### src/rtl/fft_pkg.sv
`timescale 1ns/1ps
`default_nettype none
// +----------------------------------------------------------------------+
// | fft_pkg                                                              |
// | Shared widths, saturation limits and butterfly FSM states.           |
// | Rev 1.0                                                              |
// +----------------------------------------------------------------------+
package fft_pkg;

  localparam int DEF_DATA_WIDTH = 16;
  localparam int DEF_EXP_WIDTH  = 15;

  localparam int SAT_MAX = 32767;
  localparam int SAT_MIN = -32768;

  typedef enum logic [2:0] {
    IDLE    = 3'd0,
    MUL_RR  = 3'd1,
    MUL_II  = 3'd2,
    MUL_RI  = 3'd3,
    MUL_IR  = 3'd4,
    COMBINE = 3'd5,
    HOLD    = 3'd6
  } state_t;

endpackage
`default_nettype wire

### src/rtl/fixed_point_multiplier.sv
`timescale 1ns/1ps
`default_nettype none
// +----------------------------------------------------------------------+
// | fixed_point_multiplier                                               |
// | Signed fixed-point multiply, floor truncation, saturating output,    |
// | one-cycle done pulse per enabled operation.                          |
// | Rev 1.0                                                              |
// +----------------------------------------------------------------------+
module fixed_point_multiplier #(
  parameter int WIDTH_A           = 16,
  parameter int WIDTH_B           = 16,
  parameter int WIDTH_PRODUCT     = 16,
  parameter int EXP_WIDTH_A       = 15,
  parameter int EXP_WIDTH_B       = 15,
  parameter int EXP_WIDTH_PRODUCT = 15
) (
  input  logic                            clk,
  input  logic                            rst_n,
  input  logic                            en,
  input  logic signed [WIDTH_A-1:0]       a,
  input  logic signed [WIDTH_B-1:0]       b,
  output logic signed [WIDTH_PRODUCT-1:0] product,
  output logic                            done
);

  localparam int c_fw    = WIDTH_A + WIDTH_B;
  localparam int c_shift = EXP_WIDTH_A + EXP_WIDTH_B - EXP_WIDTH_PRODUCT;
  localparam logic signed [c_fw-1:0] c_max = (c_fw'(1) <<< (WIDTH_PRODUCT - 1)) - c_fw'(1);
  localparam logic signed [c_fw-1:0] c_min = ~c_max;

  logic signed [c_fw-1:0]          w_full;
  logic signed [c_fw-1:0]          w_shift;
  logic signed [WIDTH_PRODUCT-1:0] w_sat;
  logic signed [WIDTH_PRODUCT-1:0] r_product;
  logic                            r_done;

  assign w_full  = c_fw'(a) * c_fw'(b);
  assign w_shift = w_full >>> c_shift;
  assign w_sat   = (w_shift > c_max) ? c_max[WIDTH_PRODUCT-1:0] :
                   (w_shift < c_min) ? c_min[WIDTH_PRODUCT-1:0] :
                                       w_shift[WIDTH_PRODUCT-1:0];

  // The cycle after done is a dead cycle so a held enable cannot re-fire
  // on operands the consumer has not yet switched.
  always_ff @(posedge clk or negedge rst_n) begin
    if (!rst_n) begin
      r_product <= '0;
      r_done    <= 1'b0;
    end else if (en && !r_done) begin
      r_product <= w_sat;
      r_done    <= 1'b1;
    end else begin
      r_done    <= 1'b0;
    end
  end

  assign product = r_product;
  assign done    = r_done;

endmodule
`default_nettype wire

### src/rtl/fft_butterfly_radix2.sv
`timescale 1ns/1ps
`default_nettype none
// +----------------------------------------------------------------------+
// | fft_butterfly_radix2                                                 |
// | Radix-2 DIT butterfly, T = B*W via one shared multiplier.            |
// | Optional macro FFT_BUTTERFLY_SCALE_EN: halve each output (floor).    |
// | Rev 1.0                                                              |
// +----------------------------------------------------------------------+
module fft_butterfly_radix2
  import fft_pkg::*;
#(
  parameter int DATA_WIDTH = DEF_DATA_WIDTH,
  parameter int EXP_WIDTH  = DEF_EXP_WIDTH
) (
  input  logic                         clk,
  input  logic                         rst_n,
  input  logic                         in_valid,
  output logic                         in_ready,
  input  logic signed [DATA_WIDTH-1:0] a_re,
  input  logic signed [DATA_WIDTH-1:0] a_im,
  input  logic signed [DATA_WIDTH-1:0] b_re,
  input  logic signed [DATA_WIDTH-1:0] b_im,
  input  logic signed [DATA_WIDTH-1:0] w_re,
  input  logic signed [DATA_WIDTH-1:0] w_im,
  output logic                         out_valid,
  input  logic                         out_ready,
  output logic signed [DATA_WIDTH-1:0] x0_re,
  output logic signed [DATA_WIDTH-1:0] x0_im,
  output logic signed [DATA_WIDTH-1:0] x1_re,
  output logic signed [DATA_WIDTH-1:0] x1_im
);

  localparam int c_msb = DATA_WIDTH - 1;
  localparam int c_tw  = DATA_WIDTH + 1;
  localparam int c_sw  = DATA_WIDTH + 2;

  state_t r_state, w_state_next;

  logic signed [DATA_WIDTH-1:0] r_a_re, r_a_im, r_b_re, r_b_im, r_w_re, r_w_im;
  logic signed [DATA_WIDTH-1:0] r_pr_rr, r_pr_ii, r_pr_ri, r_pr_ir;
  logic signed [DATA_WIDTH-1:0] r_x0_re, r_x0_im, r_x1_re, r_x1_im;

  logic                         w_mul_en;
  logic                         w_mul_done;
  logic signed [DATA_WIDTH-1:0] w_mul_a, w_mul_b, w_mul_p;

  logic signed [c_tw-1:0] w_t_re, w_t_im;
  logic signed [c_sw-1:0] w_s0_re, w_s0_im, w_s1_re, w_s1_im;

  function automatic logic signed [c_sw-1:0] scale(input logic signed [c_sw-1:0] v);
`ifdef FFT_BUTTERFLY_SCALE_EN
    return v >>> 1;
`else
    return v;
`endif
  endfunction

  function automatic logic signed [DATA_WIDTH-1:0] sat(input logic signed [c_sw-1:0] v);
    if (v > c_sw'(SAT_MAX))      return DATA_WIDTH'(SAT_MAX);
    else if (v < c_sw'(SAT_MIN)) return DATA_WIDTH'(SAT_MIN);
    else                         return v[DATA_WIDTH-1:0];
  endfunction

  fixed_point_multiplier #(
    .WIDTH_A          (DATA_WIDTH),
    .WIDTH_B          (DATA_WIDTH),
    .WIDTH_PRODUCT    (DATA_WIDTH),
    .EXP_WIDTH_A      (EXP_WIDTH),
    .EXP_WIDTH_B      (EXP_WIDTH),
    .EXP_WIDTH_PRODUCT(EXP_WIDTH)
  ) u_mul (
    .clk    (clk),
    .rst_n  (rst_n),
    .en     (w_mul_en),
    .a      (w_mul_a),
    .b      (w_mul_b),
    .product(w_mul_p),
    .done   (w_mul_done)
  );

  assign w_t_re  = $signed({r_pr_rr[c_msb], r_pr_rr}) - $signed({r_pr_ii[c_msb], r_pr_ii});
  assign w_t_im  = $signed({r_pr_ri[c_msb], r_pr_ri}) + $signed({r_pr_ir[c_msb], r_pr_ir});
  assign w_s0_re = $signed({{2{r_a_re[c_msb]}}, r_a_re}) + $signed({w_t_re[c_tw-1], w_t_re});
  assign w_s0_im = $signed({{2{r_a_im[c_msb]}}, r_a_im}) + $signed({w_t_im[c_tw-1], w_t_im});
  assign w_s1_re = $signed({{2{r_a_re[c_msb]}}, r_a_re}) - $signed({w_t_re[c_tw-1], w_t_re});
  assign w_s1_im = $signed({{2{r_a_im[c_msb]}}, r_a_im}) - $signed({w_t_im[c_tw-1], w_t_im});

  always_comb begin
    w_state_next = r_state;
    w_mul_en     = 1'b0;
    w_mul_a      = '0;
    w_mul_b      = '0;
    case (r_state)
      IDLE:    if (in_valid) w_state_next = MUL_RR;
      MUL_RR: begin
        w_mul_en = 1'b1; w_mul_a = r_b_re; w_mul_b = r_w_re;
        if (w_mul_done) w_state_next = MUL_II;
      end
      MUL_II: begin
        w_mul_en = 1'b1; w_mul_a = r_b_im; w_mul_b = r_w_im;
        if (w_mul_done) w_state_next = MUL_RI;
      end
      MUL_RI: begin
        w_mul_en = 1'b1; w_mul_a = r_b_re; w_mul_b = r_w_im;
        if (w_mul_done) w_state_next = MUL_IR;
      end
      MUL_IR: begin
        w_mul_en = 1'b1; w_mul_a = r_b_im; w_mul_b = r_w_re;
        if (w_mul_done) w_state_next = COMBINE;
      end
      COMBINE: w_state_next = HOLD;
      HOLD:    if (out_ready) w_state_next = IDLE;
      default: w_state_next = IDLE;
    endcase
  end

  always_ff @(posedge clk or negedge rst_n) begin
    if (!rst_n) begin
      r_state <= IDLE;
      r_a_re  <= '0; r_a_im  <= '0; r_b_re  <= '0;
      r_b_im  <= '0; r_w_re  <= '0; r_w_im  <= '0;
      r_pr_rr <= '0; r_pr_ii <= '0; r_pr_ri <= '0; r_pr_ir <= '0;
      r_x0_re <= '0; r_x0_im <= '0; r_x1_re <= '0; r_x1_im <= '0;
    end else begin
      r_state <= w_state_next;
      case (r_state)
        IDLE: if (in_valid) begin
          r_a_re <= a_re; r_a_im <= a_im; r_b_re <= b_re;
          r_b_im <= b_im; r_w_re <= w_re; r_w_im <= w_im;
        end
        MUL_RR: if (w_mul_done) r_pr_rr <= w_mul_p;
        MUL_II: if (w_mul_done) r_pr_ii <= w_mul_p;
        MUL_RI: if (w_mul_done) r_pr_ri <= w_mul_p;
        MUL_IR: if (w_mul_done) r_pr_ir <= w_mul_p;
        COMBINE: begin
          r_x0_re <= sat(scale(w_s0_re));
          r_x0_im <= sat(scale(w_s0_im));
          r_x1_re <= sat(scale(w_s1_re));
          r_x1_im <= sat(scale(w_s1_im));
        end
        default: ;
      endcase
    end
  end

  assign in_ready  = (r_state == IDLE);
  assign out_valid = (r_state == HOLD);
  assign x0_re     = r_x0_re;
  assign x0_im     = r_x0_im;
  assign x1_re     = r_x1_re;
  assign x1_im     = r_x1_im;

endmodule
`default_nettype wire

### config.mk
export PLATFORM = asap7
export DESIGN_NAME = fft_butterfly_radix2
export DESIGN_NICKNAME = d
export VERILOG_FILES = /design/src/rtl/fft_pkg.sv /design/src/rtl/fixed_point_multiplier.sv /design/src/rtl/fft_butterfly_radix2.sv
export SDC_FILE = /design/constraint.sdc
export NUM_CORES = 1
export LEC_CHECK = 0
export BUFFER_PORTS_ARGS = -buffer_cell BUFx2_ASAP7_75t_R
export CAP_MARGIN = 20
export CELL_PAD_IN_SITES_DETAIL_PLACEMENT = 0
export CELL_PAD_IN_SITES_GLOBAL_PLACEMENT = 1
export CORE_MARGIN = 2
export CORE_UTILIZATION = 45
export CORNER = BC
export CTS_CLUSTER_SIZE = 14
export DETAILED_ROUTE_END_ITERATION = 8
export PLACE_DENSITY = 0.87
export SYNTH_ARGS = -nofsm -noshare
export SYNTH_HDL_FRONTEND = slang
export SYNTH_HIERARCHICAL = 1
export SYNTH_MINIMUM_KEEP_SIZE = 0
export SYNTH_SLANG_ARGS = --single-unit
### constraint.sdc
# times in ps, capacitances in fF
create_clock -name clk -period 780 [get_ports clk]
set_clock_uncertainty 20 [all_clocks]
set_input_delay 117 -clock clk [delete_from_list [all_inputs] [get_ports clk]]
set_output_delay 117 -clock clk [all_outputs]
set_load 1 [all_outputs]
### asap7_excerpts/config.mk
# Some lines of asap7/config.mk
# The design's config.mk overrides what is set with ?=.
export DONT_USE_CELLS          = *x1p*_ASAP7* *xp*_ASAP7*
export DONT_USE_CELLS          += SDF* ICG*
export MIN_ROUTING_LAYER       ?= M2
export MIN_CLK_ROUTING_LAYER   ?= M4
export MAX_ROUTING_LAYER       ?= M7
### asap7_excerpts/tech.lef
# Some lines of asap7/lef/asap7_tech_1x_201209.lef
LAYER M2
  TYPE ROUTING ;
  DIRECTION HORIZONTAL ;
  WIDTH 0.018 ;
  PITCH 0.045 0.036 ;
END M2
LAYER M3
  TYPE ROUTING ;
  DIRECTION VERTICAL ;
  PITCH 0.036 ;
  WIDTH 0.018 ;
END M3
LAYER M4
  TYPE ROUTING ;
  DIRECTION HORIZONTAL ;
  PITCH 0.048 ;
  WIDTH 0.024 ;
END M4
LAYER M5
  TYPE ROUTING ;
  DIRECTION VERTICAL ;
  PITCH 0.048 ;
  WIDTH 0.024 ;
END M5
LAYER M6
  TYPE ROUTING ;
  DIRECTION HORIZONTAL ;
  PITCH 0.064 ;
  WIDTH 0.032 ;
END M6
LAYER M7
  TYPE ROUTING ;
  DIRECTION VERTICAL ;
  PITCH 0.064 ;
  WIDTH 0.032 ;
  TYPE ROUTING ;
  DIRECTION VERTICAL ;
END M7
# Some lines of asap7/lef/asap7sc7p5t_28_R_1x_220121a.lef
SITE asap7sc7p5t
  CLASS CORE ;
  SIZE 0.054 BY 0.270 ;
END asap7sc7p5t
### asap7_excerpts/setRC.tcl
# Some lines of asap7/setRC.tcl
# Resistance in kohm and capacitance in fF, per um of wire. Final timing uses extracted values instead.
set_layer_rc -layer M2 -resistance 4.62311E-02 -capacitance 1.84542E-01
set_layer_rc -layer M3 -resistance 3.63251E-02 -capacitance 1.53955E-01
set_layer_rc -layer M4 -resistance 2.03083E-02 -capacitance 1.89434E-01
set_layer_rc -layer M5 -resistance 1.93005E-02 -capacitance 1.71593E-01
set_layer_rc -layer M6 -resistance 1.18619E-02 -capacitance 1.76146E-01
set_layer_rc -layer M7 -resistance 1.25311E-02 -capacitance 1.47030E-01
set_wire_rc -signal -resistance 3.23151E-02 -capacitance 1.73323E-01
set_wire_rc -clock -resistance 5.13971E-02 -capacitance 1.44549E-01
### asap7_excerpts/cells.lib
/* Excerpt of the cell library that the flow read, with its values unchanged. It holds, for a
   selection of cell families, the type with the most instances after synthesis of run 1. Some cells
   of the worst setup path after layout of run 1 are included. Delay tables are given for some arcs
   of that path. Of an arc's conditions, only those that set its delay on the path are kept. The
   other tables are samples, cut to their first index points. Units and nominal conditions, the same
   in each file, are given once. Everything else is left out. */
/* asap7/lib/NLDM/asap7sc7p5t_AO_RVT_FF_nldm_211120.lib.gz */
library (asap7sc7p5t_AO_RVT_FF_nldm_211120) {
  delay_model : table_lookup;
  capacitive_load_unit (1,ff);
  leakage_power_unit : "1pW";
  time_unit : "1ps";
  voltage_unit : "1V";
  nom_temperature : 0;
  nom_voltage : 0.77;
  operating_conditions (PVT_0P77V_0C) {
    process : 1;
    temperature : 0;
    voltage : 0.77;
  }
  cell (AO21x1_ASAP7_75t_R) {
    area : 0.08748;
    leakage_power () {
      value : 82.0151;
    }
    pin (Y) {
      direction : output;
      function : "(A1 * A2) + (B)";
    }
    pin (A1) {
      direction : input;
      capacitance : 0.620008;
    }
    pin (A2) {
      direction : input;
      capacitance : 0.634173;
    }
    pin (B) {
      direction : input;
      capacitance : 0.634463;
    }
  }
}
/* asap7/lib/NLDM/asap7sc7p5t_INVBUF_RVT_FF_nldm_220122.lib.gz */
library (asap7sc7p5t_INVBUF_RVT_FF_nldm_211120) {
  cell (INVx1_ASAP7_75t_R) {
    area : 0.04374;
    leakage_power () {
      value : 32.6162;
    }
    pin (Y) {
      direction : output;
      function : "!A";
    }
    pin (A) {
      direction : input;
      capacitance : 0.683716;
    }
  }
}
/* asap7/lib/NLDM/asap7sc7p5t_OA_RVT_FF_nldm_211120.lib.gz */
library (asap7sc7p5t_OA_RVT_FF_nldm_211120) {
  lu_table_template (delay_template_7x7_x1) {
    variable_1 : input_net_transition;
    variable_2 : total_output_net_capacitance;
  }
  cell (OA21x2_ASAP7_75t_R) {
    area : 0.10206;
    pin (Y) {
      direction : output;
      function : "(A1 * B) + (A2 * B)";
      timing () {
        related_pin : "B";
        timing_sense : positive_unate;
        timing_type : combinational;
        when : "(A1 * A2)";
        cell_fall (delay_template_7x7_x1) {
          index_1 ("5, 10, 20, 40, 80, 160, 320");
          index_2 ("1.44, 2.88, 5.76, 11.52, 23.04, 46.08, 92.16");
          values ( \
            "12.4677, 14.5516, 18.2006, 25.0519, 38.4863, 65.2578, 118.72", \
            "14.1352, 16.1933, 19.8461, 26.6951, 40.1495, 66.942, 120.383", \
            "17.1927, 19.2881, 22.9558, 29.818, 43.2566, 70.0209, 123.483", \
            "21.7549, 23.9414, 27.7033, 34.6294, 48.0322, 74.7743, 128.237", \
            "28.1035, 30.4625, 34.3515, 41.3422, 54.7656, 81.5446, 135.04", \
            "36.816, 39.4501, 43.5654, 50.6303, 64.0401, 90.7739, 144.264", \
            "49.3379, 52.345, 56.8778, 64.3144, 77.808, 104.664, 157.966" \
          );
        }
      }
    }
    pin (A1) {
      direction : input;
      capacitance : 0.618357;
    }
    pin (A2) {
      direction : input;
      capacitance : 0.64849;
    }
    pin (B) {
      direction : input;
      capacitance : 0.636321;
    }
  }
}
/* asap7/lib/NLDM/asap7sc7p5t_SIMPLE_RVT_FF_nldm_211120.lib.gz */
library (asap7sc7p5t_SIMPLE_RVT_FF_nldm_250407) {
  lu_table_template (delay_template_7x7) {
    variable_1 : input_net_transition;
    variable_2 : total_output_net_capacitance;
  }
  power_lut_template (power_template_7x7) {
    variable_1 : input_transition_time;
    variable_2 : total_output_net_capacitance;
  }
  cell (AND2x2_ASAP7_75t_R) {
    area : 0.08748;
    cell_leakage_power : 91.3895;
    leakage_power () {
      value : 91.3895;
    }
    pin (Y) {
      direction : output;
      function : "(A * B)";
      internal_power () {
        related_pin : "B";
        rise_power (power_template_7x7) {
          index_1 ("5, 10, 20");
          index_2 ("1.44, 2.88");
          values ( \
            "0.577474, 0.596758", \
            "0.568742, 0.585598", \
            "0.557753, 0.568179" \
          );
        }
      }
    }
    pin (A) {
      direction : input;
      capacitance : 0.565527;
    }
    pin (B) {
      direction : input;
      capacitance : 0.577011;
    }
  }
  cell (FAx1_ASAP7_75t_R) {
    area : 0.20412;
    cell_leakage_power : 145.43;
    leakage_power () {
      value : 145.43;
    }
    pin (CON) {
      direction : output;
      function : "(!A * !B) + (!A * !CI) + (!B * !CI)";
      internal_power () {
        related_pin : "CI";
        rise_power (power_template_7x7) {
          index_1 ("5, 10, 20");
          index_2 ("0.72, 1.44");
          values ( \
            "0.563796, 0.567679", \
            "0.555499, 0.561588", \
            "0.542444, 0.551325" \
          );
        }
      }
    }
    pin (SN) {
      direction : output;
      function : "(A * B * !CI) + (A * !B * CI) + (!A * B * CI) + (!A * !B * !CI)";
    }
    pin (A) {
      direction : input;
      capacitance : 2.04328;
    }
    pin (B) {
      direction : input;
      capacitance : 2.24198;
    }
    pin (CI) {
      direction : input;
      capacitance : 1.65129;
    }
  }
  cell (NAND2x2_ASAP7_75t_R) {
    area : 0.1458;
    pin (Y) {
      direction : output;
      function : "(!A) + (!B)";
      timing () {
        related_pin : "B";
        timing_sense : negative_unate;
        timing_type : combinational;
        cell_fall (delay_template_7x7) {
          index_1 ("5, 10, 20, 40, 80, 160, 320");
          index_2 ("1.44, 2.88, 5.76, 11.52, 23.04, 46.08, 92.16");
          values ( \
            "5.19586, 6.74077, 9.7204, 15.5943, 27.2733, 50.5912, 97.2108", \
            "6.33679, 8.18775, 11.2237, 17.1119, 28.8092, 52.1383, 98.758", \
            "7.66387, 10.1078, 13.9841, 20.1783, 31.9038, 55.2383, 101.869", \
            "9.16517, 12.4305, 17.5801, 25.558, 38.0818, 61.4642, 108.167", \
            "10.6479, 14.888, 21.7986, 32.4248, 48.6971, 73.8867, 120.57", \
            "11.4928, 17.1735, 26.2761, 40.5253, 62.1803, 94.8745, 145.462", \
            "10.3385, 17.9382, 30.049, 48.7805, 77.8976, 121.511, 187.362" \
          );
        }
      }
    }
    pin (A) {
      direction : input;
      capacitance : 2.09909;
    }
    pin (B) {
      direction : input;
      capacitance : 2.22176;
    }
  }
}
=== Cells and area after synthesis of run 1, for the excerpt's cell types ===
{| class="wikitable"
|+ Cells by type
! cell type !! count !! area of all instances (µm²)
|-
| INVx1 || 559 || 24.451
|-
| AND2x2 || 321 || 28.081
|-
| FAx1 || 254 || 51.846
|-
| AO21x1 || 245 || 21.433
|-
| OA21x2 || 70 || 7.144
|-
| NAND2x2 || 2 || 0.292
|-
| other types (48) || 1,690 || 258.066
|-
| all cells || 3,141 || 391.313
|}

=== Worst setup path after layout of run 1, arc by arc ===
With extracted wires. A load is pins plus wire; the timer also models wire resistance, so a delay can differ from the table's value at that load.

* Path type: register to register
* Launch clock arrival: 69.5 ps

{| class="wikitable"
|+ Arc by arc
! cell type !! timing arc !! edges !! input wire delay (ps) !! input transition (ps) !! fanout !! output load (fF) !! arc delay (ps)
|-
| DFFASRHQNx1 || CLK to QN || rise to fall || 0.0 || 14.7 || 3 || 3.03 || 50.1
|-
| INVx2 || A to Y || fall to rise || 0.1 || 28.0 || 4 || 4.54 || 15.6
|-
| NAND2x2 || B to Y || rise to fall || 0.2 || 20.7 || 2 || 1.89 || 8.5
|-
| AO21x1 || A2 to Y || fall to fall || 0.1 || 10.7 || 1 || 1.51 || 17.4
|-
| BUFx10 || A to Y || fall to fall || 0.1 || 11.2 || 18 || 24.95 || 19.6
|-
| OAI22x1 || B2 to Y || fall to rise || 8.5 || 33.8 || 2 || 2.44 || 21.8
|-
| BUFx6f || A to Y || rise to rise || 0.4 || 30.2 || 14 || 12.17 || 20.4
|-
| XNOR2x2 || B to Y || rise to fall || 4.2 || 21.5 || 2 || 1.68 || 28.3
|-
| XNOR2x2 || B to Y || fall to rise || 0.1 || 10.3 || 1 || 0.68 || 20.6
|-
| AND2x2 || B to Y || rise to rise || 0.1 || 6.6 || 6 || 5.29 || 20.7
|-
| BUFx3 || A to Y || rise to rise || 0.4 || 20.8 || 6 || 6.93 || 21.4
|-
| XNOR2x2 || A to Y || rise to fall || 0.6 || 17.7 || 1 || 2.13 || 28.8
|-
| (+10 left out) || -- || -- || -- || -- || -- || -- || --
|-
| OR2x2 || A to Y || fall to fall || 0.1 || 31.5 || 1 || 1.15 || 21.5
|-
| MAJx2 || C to Y || fall to fall || 0.1 || 7.7 || 4 || 3.31 || 23.3
|-
| MAJx2 || C to Y || fall to fall || 0.3 || 14.2 || 1 || 1.20 || 21.4
|-
| MAJx2 || C to Y || fall to fall || 0.1 || 9.1 || 2 || 1.26 || 20.3
|-
| OA21x2 || B to Y || fall to fall || 0.1 || 9.3 || 2 || 1.43 || 13.8
|-
| OR3x1 || C to Y || fall to fall || 0.1 || 8.0 || 2 || 1.58 || 23.2
|-
| OR4x1 || D to Y || fall to fall || 0.2 || 13.1 || 1 || 0.66 || 26.5
|-
| OA21x2 || A1 to Y || fall to fall || 0.0 || 9.5 || 1 || 1.13 || 17.4
|-
| XNOR2x2 || A to Y || fall to rise || 0.0 || 7.3 || 4 || 4.45 || 25.5
|-
| BUFx6f || A to Y || rise to rise || 0.4 || 18.4 || 9 || 10.39 || 18.7
|-
| MAJx2 || C to Y || rise to rise || 0.5 || 14.6 || 1 || 0.90 || 18.1
|-
| OA21x2 || A2 to Y || rise to rise || 0.1 || 8.3 || 1 || 0.82 || 15.0
|}

* Data arrival time: 799.6 ps
* Data required time: 811.7 ps
* Path slack: 12.2 ps

==> metrics.txt, run 1 <==
DP Worst Slack=-13.7 ps; CP startpoint kind=flip-flop; syn_area_per_cell=0.125 um2; CTS tree=done; vias in the first global route=24300; Total Die Area=1120 um2; Post-Syn Area=391 um2; total wire length=8.03 mm; sequential share of the synthesized area=0.236; antenna viol nets, final=0; Worst-Margin Slew=280 ps; most frequent cells in the layout=INVx1, AND2x2, FAx1; Finished Core Util=0.504; Hold WC Path Type=flip-flop to flip-flop; layout cell share with drive strength beyond 1=0.355; Overflow after GRT=0; Crit Path Category=flip-flop to flip-flop; setup violators final=0; Wirelength per Cell=2.09 um; post-route setup slack=12.2 ps; Area growth, synth to finish=10.5%; iteration-0 DRC count of the detailed router=781; Detailed Place HPWL=6.59 mm; Final Cycle Share=0.984; reg2reg setup slack=12 ps; CTS Buf Count=21; slowest CP cell=DFFASRHQNx1; Cells after Synth=3141; CP arrival=800 ps; filler cell count=4496; clock-pin slew on the worst setup and hold paths=15 ps; Synth cell types=54; crit path capture type=flip-flop; top_reg_cell synth=DFFASRHQNx1; Post-Layout Cell Count=3834; largest net degree at the start of global routing=125; Final min period=768 ps; RSZ-0062 raised after global routing=yes; die height=33.5 um; worst skew pair latency=73 ps; RD Place Congestion=0.595; starting density of the core=0.456; htree depth=1; outcome=finished clean; IO Port Bufs=165; Area contributors post-synth=DFFASRHQNx1, FAx1, AND2x2, INVx1, XNOR2x2; placement row count=108; Peak Freq=1300 MHz; Detailed Routing Iterations Pass 1=4; Max-slew headroom=0.124; # IOs=166; final net count=3917; Max Slew Vio Count=0; first-pass GRT wire length=12.8 mm; diode count=0; Via density=7.04; YS warnings=33; crit-path max FO=18; dpl cells=3744; Async SR Flop Fraction=1.00; top-area cell type share of the netlist area=0.236; Clock Tree Buf Depth=3; setup_tns=0 ps; Seq cells post-synth=244; Root Buffer=BUFx8; Max Cap Viol=0; slowest stage delay, CP=50 ps; core area=858 um2; Post-route DRC=0; die width=33.5 um; CTS Hold Buffers Added=0; commonest non-fill, non-tap cell in the layout=INVx1; post-synth top area cell=DFFASRHQNx1; via count=27000; Final Hold Viols=0; Total GRT Usage=0.0851; clock tree sinks=244; required time worst endpoint=812 ps
-- area by class of cell --
cell class / count / area (um2) / area share
multi-input combinational: 2172 / 262 / 0.607
sequential: 244 / 92.5 / 0.214
timing repair buffer: 320 / 27.5 / 0.0637
inverter: 560 / 24.6 / 0.0568
tie: 244 / 10.7 / 0.0247
tap: 271 / 7.90 / 0.0183
clock buffer: 21 / 6.30 / 0.0146
clock inverter: 2 / 0.467 / 0.00108
-- worst paths after layout --
check	startpoint	end	depth (start not counted)
min in group asynchronous	rst_n	x1_re[15]	1
hold / removal	x0_im[3]	x0_im[3]	1
setup / recovery	r_state[0]	u_mul/product[6]	30
max in group asynchronous	rst_n	r_w_im[8]	2
setup reg to reg	r_state[0]	u_mul/product[6]	30
hold reg to reg	x0_im[3]	x0_im[3]	1
-- kinds of logic (layout without fill, tap and decap cells) --
family,Yosys count,in the layout,synth area share
compound gates,625,626,0.181
xor+xnor,245,245,0.101
fa+ha+maj,347,347,0.164
buf+inv,724,903,0.0952
flops,244,244,0.236
other cells,2,244,0.000224
simple gates,954,954,0.222
-- layer usage --
metal / global-route usage / wire [um] / up-vias / share of wire
M1: - / - / 10100 / -
M2: 0.217 / 3120 / 15300 / 0.39
M3: 0.169 / 3950 / 1443 / 0.49
M4: 0.0175 / 792 / 121 / 0.099
M5: 0.0106 / 166 / 0 / 0.021
M6: 0 / 0 / 0 / 0
M7: 0 / 0 / - / 0
-- synthesized netlist by cell type (4+ instances only) --
library cell  instances
AO21x1              245
AO211x2               4
XNOR2x1              10
BUFx6f                4
AO221x1              16
OAI21x1              30
AND3x1               57
OA21x2               70
OR2x2                76
BUFx2               145
AOI22x1              17
AO21x2                4
AND4x1               41
OAI22x1              51
OA211x2              61
OA31x2                8
AND5x1                7
AO31x2                9
AOI21x1              60
OR5x1                 8
XNOR2x2             150
FAx1                254
XOR2x2               85
MAJx2                93
BUFx3                11
OR3x1                57
DFFASRHQNx1         244
AND2x2              321
INVx1               559
NOR3x1                9
AO22x1               21
OR4x1                30
NOR2x1              233
NAND3x1              11
AO32x1                5
NAND2x1              93
OA22x2               13
AOI211x1              4
-- per-stage QoR --
stage / area, um2 / hold WS, ps
2_1_floorplan: 403 / 17.2
3_3_place_gp: 418 / 18.3
3_5_place_dp: 418 / 18.7
4_1_cts: 426 / 18.9
5_1_grt: 432 / 20.0
6_report: 432 / 18.6
-- worst max-delay path, delay by kind of cell (launching register included) --
family | cells | cell delay [ps]
buf+inv | 8 | 141
flops | 1 | 50
simple gates | 5 | 100
fa+ha+maj | 8 | 232
compound gates | 5 | 85
xor+xnor | 4 | 103
-- what timing repair did --
item	4_1_cts	5_1_grt
pin swaps	8	39
setup buffers	13	53
endpoints found under the hold margin	0	0
cloned	0	1
endpoints found under the setup margin	15	31
gates resized for setup	2	14
Power of run 1 is left out: the tool's default activity adds up to more than one toggle a clock period on the data nets, which glitch-free logic cannot reach.
==> run 2, diff against run 1 <==
- HOLD_SLACK_MARGIN: default -> 10.0
- SETUP_SLACK_MARGIN: default -> 30.0
==> run 2 against run 1 <==
Effect of this change:
- critical path depth fell by 2
- via count rose by 2.1%
- sequential share of layout area fell by 0.41 points
- worst hold slack barely moved
- die area did not move
- setup slack improved by 13 ps
- clock-buffer cell count did not move
==> metrics.txt, run 2 (same netlist as run 1, synthesis figures left out) <==
placement row count=108 (unchanged); diode count=0 (unchanged); # IOs=166 (unchanged); Wirelength per Cell=2.12 um (+1.1%); via count=27500 (+2.1%); Post-Layout Cell Count=3906 (+1.9%); die width=33.5 um (unchanged); Final Cycle Share=0.968 (-0.0165); slowest CP cell=DFFASRHQNx1; Overflow after GRT=0 (unchanged); slowest stage delay, CP=48 ps (-2 ps); htree depth=1 (unchanged); Max Slew Vio Count=0 (unchanged); clock tree sinks=244 (unchanged); M3 wire len=4.10 mm (+3.9%); total wire length=8.27 mm (+3.0%); die height=33.5 um (unchanged); commonest non-fill, non-tap cell in the layout=INVx1; Root Buffer=BUFx8; Critical Path Most Common Cell=FAx1; routed wl M4=853 um (+7.7%); Detailed Place HPWL=6.59 mm (unchanged); crit-path max FO=8 (-10); Finished Core Util=0.514 (+0.00984); CP startpoint kind=flip-flop; Worst Path Buf+Inv=6 (-2); Final min period=755 ps (-12.8 ps); Final Hold Viols=0 (unchanged); Max Cap Viol=0 (unchanged); R2R depth=28 (-6.7%); Worst-Margin Slew=270 ps (-10.6 ps); CTS Hold Buffers Added=0 (unchanged); depth of the worst hold-timing path=1 (unchanged); clock-pin slew on the worst setup and hold paths=13 ps (-2 ps); Crit path max-delay family=adder cells; setup_tns=0 ps (unchanged); crit path capture type=flip-flop; starting density of the core=0.456 (unchanged); core area=858 um2 (unchanged); reg2reg setup slack=25 ps (+13 ps); setup violators final=0 (unchanged); Max-slew headroom=0.157 (+0.0331); DRT M2 WL=3.15 mm (+0.96%); final net count=3989 (+1.8%); CTS Buf Count=21 (unchanged); Hold WC Path Type=flip-flop to flip-flop; outcome=finished clean; required time worst endpoint=821 ps (+9 ps); Post-route DRC=0 (unchanged); iteration-0 DRC count of the detailed router=805 (+3.1%); Via density=7.05 (+0.22%); Area growth, synth to finish=12.6%; antenna viol nets, final=0 (unchanged); largest net degree at the start of global routing=125 (unchanged); worst skew pair latency=73 ps (about the same); Detailed Routing Iterations Pass 1=4 (unchanged); first-pass GRT wire length=12.9 mm (+0.98%); Clock Tree Buf Depth=3 (unchanged); IO Port Bufs=165 (unchanged); RSZ-0062 raised after global routing=yes; Total Die Area=1120 um2 (unchanged); CP arrival=796 ps (-3 ps); vias in the first global route=24600 (+1.1%); most frequent cells in the layout=INVx1, AND2x2, FAx1; layout cell share with drive strength beyond 1=0.371 (+0.0161); Total GRT Usage=0.0860 (+0.000942); CTS tree=done; Crit Path Category=flip-flop to flip-flop; dpl cells=3744 (unchanged); RD Place Congestion=0.595 (unchanged); Peak Freq=1320 MHz (+1.7%); Crit path depth=28 (-6.7%)
[run 2: metal layers]
| metal | track usage | share of wire |
|---|---|---|
| M2 | 0.219 | 0.38 |
| M3 | 0.172 | 0.50 |
| M4 | 0.0169 | 0.10 |
| M5 | 0.0106 | 0.020 |
| M6 | 0 | 0 |
| M7 | 0 | 0 |
[run 2: final cells by class]
class                   instances  area, um2
fillers                      4481        417
multi-input cells            2175        264
flip-flops and latches        244       92.5
repair buffers                389       34.5
inverters                     560       24.6
tie cells                     244       10.7
well taps                     271       7.90
clock buffers                  21       6.30
clock inverters                 2      0.467
[run 2: timing repair]
action,CTS,global route
setup buffers,55,72
resized for setup,12,49
endpoints found under the setup margin,36,31
cloned,2,10
pin swaps,42,140
[run 2: path summary, 6_finish.rpt]
path | startpoint | endpoint
max | r_state[2] | u_mul/product[13]
min | x0_im[3] | x0_im[3]
max reg2reg | r_state[2] | u_mul/product[13]
min reg2reg | x0_im[3] | x0_im[3]
max in group asynchronous | rst_n | r_w_im[8]
min in group asynchronous | rst_n | x1_re[15]
[run 2: worst register-to-register path: cells and delay by family (launching register included)]
family	cells	stage delay, ps
xor+xnor	3	76
flops	1	48
simple gates	6	126
buf+inv	6	100
compound gates	5	117
fa+ha+maj	8	261
[run 2: metrics by stage]
stage | cell area, um2 | hold slack (ps) | setup slack, ps
after floorplan | 403 | 17.2 | -15.2
after global placement | 418 | 18.3 | -6.72
after detailed placement | 418 | 18.7 | -13.7
after CTS | 431 | 18.9 | 30.5
after global routing | 441 | 20.0 | 13.2
final | 441 | 18.6 | 25.0
Power of run 2 is left out for the same reason.
==> run 3, diff against run 2 <==
- CELL_PAD_IN_SITES_DETAIL_PLACEMENT: 0 -> 1
==> run 3 against run 2 <==
Effect of this change:
- the run now ends with setup timing unresolved
- wire length increased by 25%
- via count increased by 6.9%
- worst hold slack improved by 0.28 ps
- clock-buffer cell count increased by 1
- sequential share of layout area about the same
- final area increased by 0.13%
- critical endpoint unchanged
==> metrics.txt, run 3 (same netlist as run 1, synthesis figures left out) <==
iteration-0 DRC count of the detailed router=713 (-11%); largest net degree at the start of global routing=125 (unchanged); antenna viol nets, final=0 (unchanged); htree depth=1 (unchanged); layout cell share with drive strength beyond 1=0.371 (about the same); RSZ-0062 raised after global routing=yes; # IOs=166 (unchanged); Max Cap Viol=0 (unchanged); via count=29400 (+6.9%); Wirelength per Cell=2.64 um (+25%); Detailed Routing Iterations Pass 1=4 (unchanged); post-route setup slack=-9.34 ps (-34.4 ps); Max-slew headroom=0.0579 (-0.0992); CTS Hold Buffers Added=0 (unchanged); Detailed Place HPWL=7.28 mm (+11%); R2R depth=32 (+14%); slowest stage delay, CP=52 ps (+5 ps); most frequent cells in the layout=INVx1, AND2x2, FAx1; DRT M2 WL=3.50 mm (+11%); setup_tns=-96.8 ps (-96.8 ps); placement row count=108 (unchanged); M3 wire len=5.48 mm (+34%); setup violators final=16 (+16); depth of the worst hold-timing path=1 (unchanged); reg-to-reg endpoint=u_mul/product[13]; Final min period=789 ps (+34.4 ps); Hold WC Path Type=flip-flop to flip-flop; slowest CP cell=FAx1; Root Buffer=BUFx8; reg2reg setup slack=-9 ps (-34 ps); Critical Path Most Common Cell=FAx1; commonest non-fill, non-tap cell in the layout=INVx1; CP startpoint kind=flip-flop; diode count=0 (unchanged); Crit Path Category=flip-flop to flip-flop; crit-path max FO=7 (-1); CTS tree=done; CTS Buf Count=21 (unchanged); Via density=7.52 (+6.6%); Peak Freq=1270 MHz (-4.4%); die width=33.5 um (unchanged); clock tree sinks=244 (unchanged); Total Die Area=1120 um2 (unchanged); reg2reg start=r_state[2]; vias in the first global route=27100 (+10%); starting density of the core=0.456 (unchanged); required time worst endpoint=822 ps (about the same); worst skew pair latency=75 ps (+2 ps); hold wc startpoint=x1_re[13]; core area=858 um2 (unchanged); Worst-Margin Slew=301 ps (+31.8 ps); Final Hold Viols=0 (unchanged); Final Cycle Share=1.01 (+0.0440); Overflow after GRT=0 (unchanged); final net count=3997 (+0.20%); clock-pin slew on the worst setup and hold paths=12 ps (about the same); first-pass GRT wire length=14.6 mm (+13%); RD Place Congestion=0.595 (unchanged); routed wl M4=1.05 mm (+24%); CP arrival=831 ps (+35 ps); die height=33.5 um (unchanged); Finished Core Util=0.514 (+0.000645); Post-route DRC=0 (unchanged); failing checks=setup timing; Worst Path Buf+Inv=12 (+6); Clock Tree Buf Depth=3 (unchanged); Total GRT Usage=0.0987 (+0.0127); Max Slew Vio Count=0 (unchanged); outcome=complete, but fails checks; Area growth, synth to finish=12.8%; crit path capture type=flip-flop; hold endpoint=x1_re[13]; total wire length=10.3 mm (+25%); DP Worst Slack=-18.1 ps (-4.33 ps); Crit path max-delay family=adder cells; IO Port Bufs=165 (unchanged)
[run 3: cell types whose count changed in the layout (fill, tap and decap cells not counted), moves of 2 or more]
cell    previous run  this run
BUFx2            170       166
BUFx3            169       183
BUFx4f             5         3
INVx1            552       555
INVx2              8         5
NOR2x1           229       233
NOR2x2             4         0
[run 3: timing repair]
| item | CTS | global route |
|---|---|---|
| endpoints found under the setup margin | 43 | 31 |
| setup buffers | 73 | 66 |
| pin swaps | 64 | 133 |
| gates resized for setup | 17 | 33 |
| cloned | 2 | 6 |
[run 3: stage by stage]
| step | hold slack [ps] | instance area [um2] | std cells |
|---|---|---|---|
| global placement | 18.3 | 418 | 3744 |
| CTS | 18.8 | 433 | 3843 |
| global route | 19.7 | 441 | 3915 |
| finish | 18.8 | 441 | 3915 |
| detailed placement | 18.6 | 418 | 3744 |
| floorplan | 17.2 | 403 | 3383 |
[run 3: final cells by class]
| type | instances | area [um2] |
|---|---|---|
| Inverter | 560 | 24.6 |
| Sequential cell | 244 | 92.5 |
| Tap cell | 271 | 7.90 |
| Multi-Input combinational cell | 2175 | 264 |
| Clock inverter | 2 | 0.248 |
| Clock buffer | 22 | 6.47 |
| Fill cell | 5879 | 417 |
| Timing Repair Buffer | 397 | 35.2 |
| Tie cell | 244 | 10.7 |
[run 3: worst reg2reg max path: cells and delay by family, from the launching register on]
family	cells	stage delay (ps)
flip-flops	1	48
AND/OR/NAND/NOR	5	96
AO/OA/AOI/OAI	5	99
adder cells (fa/ha/maj)	9	292
buffers and inverters	12	204
XOR/XNOR	1	23
[run 3: worst max-delay path by stage]
stage	depth (start not counted)	slack, ps	start	to
floorplan	31	-15	r_state[2]	u_mul/product[0]
global placement	28	-7	r_state[0]	u_mul/product[13]
detailed placement	30	-18	r_state[0]	u_mul/product[13]
CTS	28	28	r_state[2]	u_mul/product[13]
global route	32	-29	r_state[2]	u_mul/product[13]
finish	32	-9	r_state[2]	u_mul/product[13]
[run 3: per-layer routing]
layer,up-vias,track usage,share of wire
M1,10300,-,-
M2,17100,0.228,0.34
M3,1901,0.214,0.53
M4,223,0.0191,0.10
M5,0,0.0147,0.029
M6,0,0.000437,0
M7,-,0,0
Power of run 3 is left out for the same reason.
